[config.mk]
export PLATFORM = asap7
export DESIGN_NAME = mul_booth
export DESIGN_NICKNAME = d
export VERILOG_FILES = /design/src/rtl/alu_pkg.sv /design/src/rtl/booth_step.sv /design/src/rtl/mul_booth.sv
export SDC_FILE = /design/constraint.sdc
export NUM_CORES = 1
export LEC_CHECK = 0
export BUFFER_PORTS_ARGS = -buffer_cell BUFx2_ASAP7_75t_R
export CAP_MARGIN = 10
export CORE_AREA = 1 1 11.1 16.3
export CORNER = BC
export CTS_CLUSTER_DIAMETER = 25
export CTS_CLUSTER_SIZE = 16
export DETAILED_ROUTE_END_ITERATION = 6
export DIE_AREA = 0 0 12.1 17.3
export PLACE_DENSITY = 0.9
export SYNTH_ARGS = -nofsm -noshare
export SYNTH_HDL_FRONTEND = slang
export SYNTH_SLANG_ARGS = --single-unit
[constraint.sdc]
# times in ps, capacitances in fF
create_clock -name clk -period 540 [get_ports clk]
set_input_delay 54 -clock clk [delete_from_list [all_inputs] [get_ports clk]]
set_output_delay 54 -clock clk [all_outputs]
set_load 5 [all_outputs]
[src/rtl/alu_pkg.sv]
// Shared ALU definitions: opcodes, multiplier FSM states and iteration count.
// Defining MUL_BOOTH_RADIX4_EN selects the radix-4 Booth datapath.
package alu_pkg;

    localparam logic [3:0] OP_MUL = 4'h1;

`ifdef MUL_BOOTH_RADIX4_EN
    localparam bit RADIX4_EN = 1'b1;
`else
    localparam bit RADIX4_EN = 1'b0;
`endif

    typedef enum logic [1:0] {
        IDLE = 2'd0,
        RUN  = 2'd1,
        DONE = 2'd2
    } state_e;

    // Operands are widened by two bits so every signed/unsigned product is exact.
    function automatic int iter_count(input int width, input bit radix4);
        return radix4 ? (width + 2) / 2 : width + 2;
    endfunction

endpackage

[src/rtl/booth_step.sv]
// One combinational Booth iteration: add the recoded multiple of M to A,
// then arithmetic right shift of {A, q, q_1} by one (radix-2) or two (radix-4).
module booth_step #(
    parameter int N      = 18,
    parameter bit RADIX4 = 1'b0,
    parameter int AW     = RADIX4 ? N + 1 : N
) (
    input  logic [AW-1:0] a_i,
    input  logic [N-1:0]  q_i,
    input  logic          q1_i,
    input  logic [AW-1:0] m_i,
    input  logic [AW-1:0] m_neg_i,
    output logic [AW-1:0] a_o,
    output logic [N-1:0]  q_o,
    output logic          q1_o
);

    logic [AW-1:0] sum;

    generate
        if (RADIX4) begin : g_radix4
            // A carries one spare bit so the +-2M digits cannot overflow.
            always_comb begin
                sum = a_i;
                case ({q_i[1:0], q1_i})
                    3'b001, 3'b010: sum = a_i + m_i;
                    3'b011:         sum = a_i + (m_i << 1);
                    3'b100:         sum = a_i + (m_neg_i << 1);
                    3'b101, 3'b110: sum = a_i + m_neg_i;
                    default:        sum = a_i;
                endcase
                a_o  = {{2{sum[AW-1]}}, sum[AW-1:2]};
                q_o  = {sum[1:0], q_i[N-1:2]};
                q1_o = q_i[1];
            end
        end else begin : g_radix2
            always_comb begin
                sum = a_i;
                case ({q_i[0], q1_i})
                    2'b10:   sum = a_i + m_neg_i;
                    2'b01:   sum = a_i + m_i;
                    default: sum = a_i;
                endcase
                a_o  = {sum[AW-1], sum[AW-1:1]};
                q_o  = {sum[0], q_i[N-1:1]};
                q1_o = q_i[0];
            end
        end
    endgenerate

endmodule

[src/rtl/mul_booth.sv]
// Iterative Booth multiplier for the calculator ALU (signed or unsigned operands).
// Radix-2 by default; radix-4 when MUL_BOOTH_RADIX4_EN is defined.
module mul_booth
    import alu_pkg::*;
#(
    parameter int         WIDTH   = 16,
    parameter logic [3:0] OP_CODE = OP_MUL
) (
    input  logic               clk,
    input  logic               n_rst,
    input  logic               start,
    input  logic [3:0]         dtype,
    input  logic               is_signed,
    input  logic [WIDTH-1:0]   M,
    input  logic [WIDTH-1:0]   Q,
    output logic               busy,
    output logic               done,
    output logic [2*WIDTH-1:0] result
);

    localparam int N    = WIDTH + 2;
    localparam int AW   = RADIX4_EN ? N + 1 : N;
    localparam int ITER = iter_count(WIDTH, RADIX4_EN);
    localparam int CW   = $clog2(ITER);

    state_e             state_q, state_d;
    logic [CW-1:0]      cnt_q, cnt_d;
    logic [AW-1:0]      a_q, a_d;
    logic [N-1:0]       q_q, q_d;
    logic               q1_q, q1_d;
    logic [AW-1:0]      m_q, m_d;
    logic [AW-1:0]      m_neg_q, m_neg_d;
    logic [2*WIDTH-1:0] result_q, result_d;
    logic               busy_q, busy_d;
    logic               done_q, done_d;

    logic [AW-1:0]      m_ext;
    logic [N-1:0]       q_ext;
    logic [AW-1:0]      a_nx;
    logic [N-1:0]       q_nx;
    logic               q1_nx;
    logic               unused_a;

    assign m_ext    = {{(AW-WIDTH){is_signed & M[WIDTH-1]}}, M};
    assign q_ext    = {{(N-WIDTH){is_signed & Q[WIDTH-1]}}, Q};
    // Top bits of the 2N-bit product are pure sign extension of the 2*WIDTH result.
    assign unused_a = ^a_nx[AW-1:WIDTH-2];

    booth_step #(
        .N      (N),
        .RADIX4 (RADIX4_EN),
        .AW     (AW)
    ) u_step (
        .a_i     (a_q),
        .q_i     (q_q),
        .q1_i    (q1_q),
        .m_i     (m_q),
        .m_neg_i (m_neg_q),
        .a_o     (a_nx),
        .q_o     (q_nx),
        .q1_o    (q1_nx)
    );

    always_comb begin
        state_d  = state_q;
        cnt_d    = cnt_q;
        a_d      = a_q;
        q_d      = q_q;
        q1_d     = q1_q;
        m_d      = m_q;
        m_neg_d  = m_neg_q;
        result_d = result_q;
        case (state_q)
            IDLE: begin
                if (start && (dtype == OP_CODE)) begin
                    state_d = RUN;
                    cnt_d   = CW'(ITER - 1);
                    a_d     = '0;
                    q_d     = q_ext;
                    q1_d    = 1'b0;
                    m_d     = m_ext;
                    m_neg_d = -m_ext;
                end
            end
            RUN: begin
                a_d  = a_nx;
                q_d  = q_nx;
                q1_d = q1_nx;
                if (cnt_q == '0) begin
                    state_d  = DONE;
                    result_d = {a_nx[WIDTH-3:0], q_nx};
                end else begin
                    cnt_d = cnt_q - 1'b1;
                end
            end
            DONE:    state_d = IDLE;
            default: state_d = IDLE;
        endcase
        busy_d = (state_d == RUN);
        done_d = (state_d == DONE);
    end

    always_ff @(posedge clk or negedge n_rst) begin
        if (!n_rst) begin
            state_q  <= IDLE;
            cnt_q    <= '0;
            a_q      <= '0;
            q_q      <= '0;
            q1_q     <= 1'b0;
            m_q      <= '0;
            m_neg_q  <= '0;
            result_q <= '0;
            busy_q   <= 1'b0;
            done_q   <= 1'b0;
        end else begin
            state_q  <= state_d;
            cnt_q    <= cnt_d;
            a_q      <= a_d;
            q_q      <= q_d;
            q1_q     <= q1_d;
            m_q      <= m_d;
            m_neg_q  <= m_neg_d;
            result_q <= result_d;
            busy_q   <= busy_d;
            done_q   <= done_d;
        end
    end

    assign busy   = busy_q;
    assign done   = done_q;
    assign result = result_q;

endmodule

## Word-level counts from Yosys, hierarchy flattened

Index checks and enable logic that the tools add are counted.

- Logic and storage cells: 45
- Bits in registers: 113

- Bitwise gates (word level): 2
- Eq/ne operators: 8
- Muxes and demuxes: 13
- Add/subtract/negate cells: 4
- Reductions and logical operators: 8

Operators with widths:

| kind | number |
|---|---|
| $pmux 18 s2 | 3 |
| $add 18x18->18 | 2 |
| $mux 18 | 2 |
| $neg 18->18 | 1 |
| $mux 5 | 2 |
| $pmux 5 s2 | 1 |
| $eq 2x1->1 const B | 3 |
| $reduce_and 2->1 | 3 |
| $logic_not 5->1 | 1 |
| $sub 5x1->5 const B | 1 |
| $eq 2x2->1 const B | 2 |
| $eq 4x1->1 const B | 1 |
| $mux 2 | 2 |
| $ne 2x2->1 const B | 2 |
| $pmux 2 s2 | 1 |
| $reduce_and 3->1 | 1 |
| $and 1x1->1 | 2 |
| $logic_not 2->1 | 1 |
| $pmux 1 s2 | 1 |
| $reduce_bool 2->1 | 1 |
| $logic_and 1x1->1 | 1 |
| $mux 1 | 1 |

## Logic depth before layout (Yosys ltp)

Gate-level depths: netlist of run 1.

- Depth after elaboration: 5
- Gate-level depth with buffers: 15
- Depth with buffers taken out: 14

## Hierarchy

From an unflattened synthesis of run 1, not the netlist that was laid out.

- Cell total of the unflattened synthesis: 876
- Area total of the unflattened synthesis: 113.476 µm²

Modules (own cells, without submodules):

| module | sequential area each (µm²) | times used | area an instance (µm²) | cells an instance |
|---|---|---|---|---|
| mul_booth | 41.320 | 1 | 81.371 | 562 |
| booth_step | 0.000 | 1 | 32.105 | 314 |

## Worst setup path after synthesis of run 1

Ideal clock, no wire load.

- Path kind: reg-to-reg
- Start: register q1_q
- End: register a_q[13]
- Setup slack: 162.0 ps
- Setup time: 5.7 ps
- Required time: 534.3 ps
- Cell stages (with the launch flop): 15
- Arrival time: 372.3 ps
- Path through: DFFASRHQNx1 -> BUFx2 -> OA21x2 -> OR2x2 -> FAx1 -> INVx1 -> OA211x2 -> OR4x1 -> OA211x2 -> OA211x2 -> OA21x2 -> OA21x2 -> XNOR2x2 -> OR3x1 -> AO32x1

- Cells in the longest elaborated chain, start to end: 3
- Elaborated cells on any way between the ends: 4

RTL lines:

| element | RTL line | RTL |
|---|---|---|
| from (decl) | mul_booth.sv:30 | `logic q1_q, q1_d;` |
| from (signal assigned) | mul_booth.sv:120 | `q1_q <= q1_d;` |
| $eq 2x1->1 / $eq 2x2->1 (equally long branches) | booth_step.sv:39 | `case ({q_i[0], q1_i})` |
| $pmux 18 s2 (*) | booth_step.sv:39 |  |
| $pmux 18 s2 (*) | mul_booth.sv:73 | `case (state_q)` |
| to (signal assigned) | mul_booth.sv:107 | `a_q <= '0;` |
| to (signal assigned) | mul_booth.sv:118 | `a_q <= a_d;` |
| to (decl) | mul_booth.sv:28 | `logic [AW-1:0] a_q, a_d;` |

Every way passes the cells marked *; elsewhere a longest branch is shown, timed or not.
A chain may end at the register's enable or synchronous reset.

## Worst setup path in the final report of run 1

- Start: register q_q[0]
- End: register a_q[13]

- Cells in the longest elaborated chain, start to end: 3
- Elaborated cells on any way between the ends: 4

RTL lines:

| element | RTL line | RTL |
|---|---|---|
| from (decl) | mul_booth.sv:29 | `logic [N-1:0] q_q, q_d;` |
| from (signal assigned) | mul_booth.sv:119 | `q_q <= q_d;` |
| $eq 2x1->1 / $eq 2x2->1 (equally long branches) | booth_step.sv:39 |  |
| $pmux 18 s2 (*) | booth_step.sv:39 |  |
| $pmux 18 s2 (*) | mul_booth.sv:73 |  |

Marks and branches as above.

==> impl_metrics.py, run 1 <==
metrics = {
    "clock_tree": {
        "cts_resized": 0,
        "cts_setup_buffers": 0,
        "cts_hold_buffers": 0,
        "cts_made_buffers": 9,
        "clock-root-buffer": "BUFx4",
        "clock_tree.buffer_depth": 2,
        "cts_tree": "done",
        "cts_sinks": 108,
        "insertion_delay_ps": 51,
        "ctsHtreeMaxLevel": 3,
        "clk_pin_slew_ps": 24,
    },
    "floorplan": {
        "core_um2": 152,
        "fp.dieArea_um2": 209,
        "die_h_um": 17.3,
        "row_count": 56,
        "start_util": 0.634,
        "die_x_um": 12.1,
        "ioPinCount": 74,
    },
    "timing": {
        "final_hold_viol_count": 0,
        "fin_crit_ps": 435,
        "fin_ws_ps": 105,
        "fin_worst_skew_ps": 4.36,
        "final_max_slew_viol_count": 0,
        "period_share": 0.806,
        "worst_pin_slew_ps": 268,
        "slew_headroom": 0.163,
        "max_freq_ghz": 2.30,
        "finalSetupViolCount": 0,
        "setup_tns_ps": 0,
        "rsz0062_at_grt": "false",
    },
    "detailed_routing": {
        "drtIter0Drc": 194,
        "drc_errors": 0,
        "routed_via_density": 7.14,
        "first_pass_iters": 4,
        "ant_nets": 0,
        "wl_per_cell_um": 1.92,
        "finalWirelength_mm": 1.84,
        "vias": 6840,
    },
    "placed_design": {
        "io_buffers": 73,
        "placed_area_um2": 107,
        "pre_cts_ws_ps": 111,
        "hpwl_mm": 1.40,
        "routabilityCongestion": 0.647,
    },
    "finish": {
        "diodes": 0,
        "syn_to_final_growth_pct": 13.1,
        "final_layout_size_suffix_gt1_frac": 0.307,
        "nets": 882,
        "finalInstanceArea_um2": 109,
        "final_cell_mix": "DFFASRHQNx1, TIEHIx1, BUFx2, INVx1",
    },
    "global_routing": {
        "grt_pass1_wl_mm": 2.98,
        "gr-usage-all-layers": 0.107,
        "grt_overflow": 0,
        "grt_pass1_vias": 6297,
        "grt_max_degree": 70,
    },
    "logic_synthesis": {
        "synthArstFlopShare": 1.00,
        "synth_cells": 683,
        "yosysSeqAreaShare": 0.425,
        "synth_ff_type": "DFFASRHQNx1",
        "synth-seq-cells": 108,
        "synth_cell_types": 39,
        "avgSynthCellArea_um2": 0.141,
        "synthesis.area_um2": 96.3,
        "yosys_warnings": 1,
    },
    "critical_path": {
        "crit_arrival_ps": 482,
        "crit_required_ps": 587,
        "timing.rr.start": "q_q[0]",
        "reg2reg_to": "a_q[13]",
        "cp_slowest_cell": "DFFASRHQNx1",
        "rrSetupSlack_ps": 105,
        "crit_fanout": 32,
        "crit_chain": "BUFx3 -> INVx2 -> OA21x2 -> OR2x2 -> FAx1 -> INVx1 -> OA211x2 -> OR4x1 -> OA211x2 -> OA211x2 -> OA21x2 -> OA21x2 -> XNOR2x2 -> OR3x1 -> AO32x1",
        "critPathLaunchType": "flop",
        "rr_worst_depth": 15,
        "path_class": "reg2reg",
        "cp-end-kind": "flop",
        "slowest_delay_ps": 42,
    },
    "power_and_ir_drop": {
        "p_seq_frac": 0.299,
        "p_sw_w": 0.000837,
        "p_int_w": 0.00115,
        "p_leak_nw": 53.7,
        "pwr-share-comb": 0.622,
        "p_sw_frac": 0.421,
        "clkPwrFrac": 0.079,
        "cellPowerDensity_mw_per_mm2": 18300,
        "ir_worst_vdd_mv": 5.39,
    },
    "min_path": {
        "hold_depth": 2,
        "hp-start": "Q[3]",
        "min_to": "q_q[3]",
        "hp-class": "in2reg",
    },
    "job": {
        "maxCapViolCount": 0,
    },
    "run_status": {
        "status": "finished, final reports clean",
    },
}
power by group through the flow:
stage | Clock [W] | Combinational, W | Sequential, W
final | 0.000157 | 0.00124 | 0.000594
after global placement | 0 | 0.00121 | 0.000598
after floorplan | 0 | 0.00110 | 0.000579
after global routing | 0.000165 | 0.00128 | 0.000603
after detailed placement | 0 | 0.00123 | 0.000602
after CTS | 0.000157 | 0.00123 | 0.000593
state kept, by name, indices dropped and copies added (netlist names):
| signal | flops |
|---|---|
| state_q | 1 |
| m_q | 17 |
| q_q | 18 |
| q1_q | 1 |
| result | 32 |
| m_neg_q | 16 |
| a_q | 17 |
| cnt_q | 5 |
| done | 1 |
area by class of cell:
class                   count  area, um2
inverters                  75       3.34
multi-input cells         463       49.3
repair buffers             76       5.64
fillers                   760       42.9
tie cells                 108       4.72
well taps                 112       3.27
clock buffers              10      0.991
flip-flops and latches    108       40.9
clock inverters             6      0.787
kinds of logic (layout without fill, tap and decap cells):
group / Yosys count / after routing / share of synthesized area
flip-flops: 108 / 108 / 0.425
XOR/XNOR: 37 / 37 / 0.0618
adder cells (fa/ha/maj): 9 / 9 / 0.0130
AND/OR/NAND/NOR: 229 / 229 / 0.219
other: 1 / 108 / 0.000454
AO/OA/AOI/OAI: 188 / 188 / 0.218
buffers and inverters: 111 / 167 / 0.0630
metal layers:
layer	track usage	wire length (um)
M7	0	0
M6	0	0
M5	0.0315	59
M4	0.0221	173
M3	0.244	1030
M2	0.220	582
synthesized netlist by cell type (2+ instances only):
cell	number	area, um2
OA211x2	16	1.87
AO31x2	3	0.700
NAND2x1	38	3.32
AOI21x1	7	0.816
AO221x1	17	2.48
AO211x2	2	0.467
DFFASRHQNx1	108	40.9
AO32x1	9	1.05
OAI21x1	20	2.33
AND4x1	12	1.22
OA21x2	55	5.61
OR2x2	25	2.19
MAJx2	8	1.05
NOR2x1	55	4.81
OR5x1	2	0.233
INVx1	73	3.19
AND2x2	15	1.31
OAI22x1	5	0.729
OR3x2	2	0.204
OR3x1	32	2.80
XNOR2x2	22	3.53
NOR3x1	7	1.12
BUFx3	3	0.262
AND3x1	29	2.54
BUFx2	32	2.33
OR4x1	10	1.02
AO21x1	51	4.46
XOR2x2	14	2.25
through the flow:
stage               hold WS, ps  power [W]  utilization  cells
CTS                        15.2    0.00198        0.717    958
finish                     15.2    0.00199        0.717    958
global route               13.5    0.00204        0.717    958
global placement           37.0    0.00181        0.706    942
floorplan                  36.1    0.00168            -    790
detailed placement         38.7    0.00183        0.706    942
how the worst max path moves through the flow:
stage / from / cells after the start / end
finish: q_q[0] / 15 / a_q[13]
global route: q_q[0] / 15 / a_q[13]
CTS: q_q[0] / 15 / a_q[13]
detailed placement: q_q[0] / 15 / a_q[13]
global placement: q_q[0] / 15 / a_q[13]
floorplan: q1_q / 14 / a_q[13]
worst max-delay path, delay by kind of cell (launching register included):
kind	cells	cell delay [ps]
and+or+nand+nor	3	70
DFF	1	42
buffers and inverters	3	91
adders and majority gates	1	29
AOI/OAI and AO/OA	7	175
xor gates and xnor gates	1	20
(Power assumes the default switching activity.)
==> run 2: changes to the inputs <==
--- a/config.mk
+++ b/config.mk
@@ -7,13 +7,13 @@
 export LEC_CHECK = 0
 export BUFFER_PORTS_ARGS = -buffer_cell BUFx2_ASAP7_75t_R
 export CAP_MARGIN = 10
-export CORE_AREA = 1 1 11.1 16.3
+export CORE_AREA = 1 1 12.1 17.7
 export CORNER = BC
 export CTS_CLUSTER_DIAMETER = 25
 export CTS_CLUSTER_SIZE = 16
 export DETAILED_ROUTE_END_ITERATION = 6
-export DIE_AREA = 0 0 12.1 17.3
-export PLACE_DENSITY = 0.9
+export DIE_AREA = 0 0 13.1 18.7
+export PLACE_DENSITY = 0.81
 export SYNTH_ARGS = -nofsm -noshare
 export SYNTH_HDL_FRONTEND = slang
 export SYNTH_SLANG_ARGS = --single-unit
==> constraint.sdc (replaced) <==
# times in ps, capacitances in fF
create_clock -name clk -period 380 [get_ports clk]
set_input_delay 38 -clock clk [delete_from_list [all_inputs] [get_ports clk]]
set_output_delay 38 -clock clk [all_outputs]
set_load 5 [all_outputs]
==> impl_metrics.py, run 2 (same netlist as run 1, synthesis figures left out) <==
metrics = {
    "clock_tree": {
        "cts_tree": "done",
        "clock-root-buffer": "BUFx4",
        "clock_tree.buffer_depth": 2,
        "cts_made_buffers": 9,
        "insertion_delay_ps": 53,
        "ctsHtreeMaxLevel": 3,
        "cts_setup_buffers": 0,
        "clk_pin_slew_ps": 26,
        "cts_sinks": 108,
    },
    "critical_path": {
        "crit_required_ps": 428,
        "cp_num_buf_inv": 2,
        "cp_slowest_cell": "DFFASRHQNx1",
        "timing.rr.start": "q_q[0]",
        "critPathLaunchType": "flop",
        "slowest_delay_ps": 58,
        "crit_arrival_ps": 417,
        "rrSetupSlack_ps": 12,
        "crit_chain": "INVx2 -> OA21x2 -> OR2x2 -> FAx1 -> INVx1 -> OA211x2 -> OR4x1 -> OA211x2 -> OA211x2 -> OA21x2 -> OA21x2 -> XNOR2x2 -> OR3x1 -> AO32x1",
        "path_class": "reg2reg",
        "path_delay_family": "compound AO/OA/AOI/OAI gates",
        "cp-end-kind": "flop",
        "crit_fanout": 5,
        "rr_worst_depth": 14,
        "reg2reg_to": "a_q[13]",
    },
    "min_path": {
        "min_to": "m_q[0]",
        "hold_depth": 2,
        "hp-start": "M[0]",
        "hp-class": "in2reg",
    },
    "power_and_ir_drop": {
        "p_leak_nw": 56.3,
        "p_int_w": 0.00165,
        "clkPwrFrac": 0.084,
        "ir_worst_vdd_mv": 9.82,
        "p_seq_frac": 0.299,
        "p_sw_w": 0.00119,
        "pwr-share-comb": 0.618,
        "p_sw_frac": 0.418,
        "cellPowerDensity_mw_per_mm2": 25100,
        "total_power_w": 0.00284,
    },
    "global_routing": {
        "grt_pass1_vias": 6431,
        "grt_pass1_wl_mm": 2.95,
        "grt_max_degree": 109,
        "gr-usage-all-layers": 0.0929,
        "grt_overflow": 0,
    },
    "run_status": {
        "status": "finished, final reports clean",
    },
    "timing": {
        "worst_pin_slew_ps": 211,
        "fin_crit_ps": 368,
        "finalSetupViolCount": 0,
        "period_share": 0.969,
        "fin_worst_skew_ps": 5.13,
        "fin_ws_ps": 11.6,
        "final_max_slew_viol_count": 0,
        "setup_tns_ps": 0,
        "final_hold_viol_count": 0,
        "slew_headroom": 0.340,
        "max_freq_ghz": 2.71,
        "rsz0062_at_grt": "false",
    },
    "floorplan": {
        "row_count": 61,
        "core_um2": 182,
        "start_util": 0.528,
        "fp.dieArea_um2": 245,
        "ioPinCount": 74,
        "die_h_um": 18.7,
        "die_x_um": 13.1,
    },
    "placed_design": {
        "io_buffers": 73,
        "routabilityCongestion": 0.598,
        "dp_cells": 963,
        "hpwl_mm": 1.37,
        "pre_cts_ws_ps": 19.8,
    },
    "detailed_routing": {
        "finalWirelength_mm": 1.83,
        "drc_errors": 0,
        "m2_length_um": 624,
        "wl_per_cell_um": 1.82,
        "routed_via_density": 6.69,
        "wl_m3_mm": 1.00,
        "vias": 6728,
        "drtIter0Drc": 210,
        "wl_m4_um": 130,
        "ant_nets": 0,
        "first_pass_iters": 4,
    },
    "finish": {
        "diodes": 0,
        "largest_reg_flops": 32,
        "fin_util": 0.619,
        "nets": 920,
        "instances_no_fill": 1006,
        "syn_to_final_growth_pct": 17.2,
        "final_cell_mix": "DFFASRHQNx1, TIEHIx1, BUFx2, INVx1",
        "nFillCells": 951,
        "final_layout_size_suffix_gt1_frac": 0.337,
    },
    "job": {
        "maxCapViolCount": 0,
    },
}
==> run 2: final cells by class <==
type / count / area [um2] / share of cell area
Clock buffer: 9 / 0.919 / 0.00814
Clock inverter: 7 / 1.41 / 0.0125
Inverter: 75 / 3.34 / 0.0296
Multi-Input combinational cell: 463 / 49.3 / 0.436
Sequential cell: 108 / 40.9 / 0.363
Tap cell: 122 / 3.56 / 0.0315
Tie cell: 108 / 4.72 / 0.0418
Timing Repair Buffer: 114 / 8.75 / 0.0775
==> run 2: how the worst max path moves through the flow <==
stage | to | depth (start not counted) | from | slack (ps)
2_1_floorplan | a_q[13] | 14 | q1_q | 2
3_3_place_gp | a_q[13] | 14 | q_q[0] | 24
3_5_place_dp | a_q[13] | 14 | q_q[0] | 20
4_1_cts | a_q[13] | 14 | q_q[0] | 14
5_1_grt | a_q[13] | 14 | q_q[0] | 5
6_report | a_q[13] | 14 | q_q[0] | 12
==> run 2: what timing repair did <==
item                                    4_1_cts  5_1_grt
hold endpoints to repair                     25        4
endpoints found under the setup margin        0        0
hold buffers                                 24        3
gates resized for setup                       0        0
==> run 2: through the flow <==
step           hold slack [ps]  cell area [um2]
2_1_floorplan             21.1              101
3_3_place_gp              37.1              109
6_report                  1.83              113
4_1_cts                  0.131              113
5_1_grt                 0.0680              113
3_5_place_dp              37.6              109
==> run 2: power groups by stage <==
stage / Sequential, W / Combinational, W / Clock [W]
final: 0.000846 / 0.00175 / 0.000237
after global placement: 0.000856 / 0.00173 / 0
after CTS: 0.000845 / 0.00175 / 0.000239
after detailed placement: 0.000858 / 0.00174 / 0
after global routing: 0.000858 / 0.00182 / 0.000250
after floorplan: 0.000823 / 0.00157 / 0
==> run 2: routing by layer <==
layer,vias up,track usage,part of all wire
M3,312,0.210,0.55
M6,0,0,0
M1,2620,-,-
M7,-,0,0
M2,3731,0.192,0.34
M5,0,0.0297,0.038
M4,65,0.0186,0.071
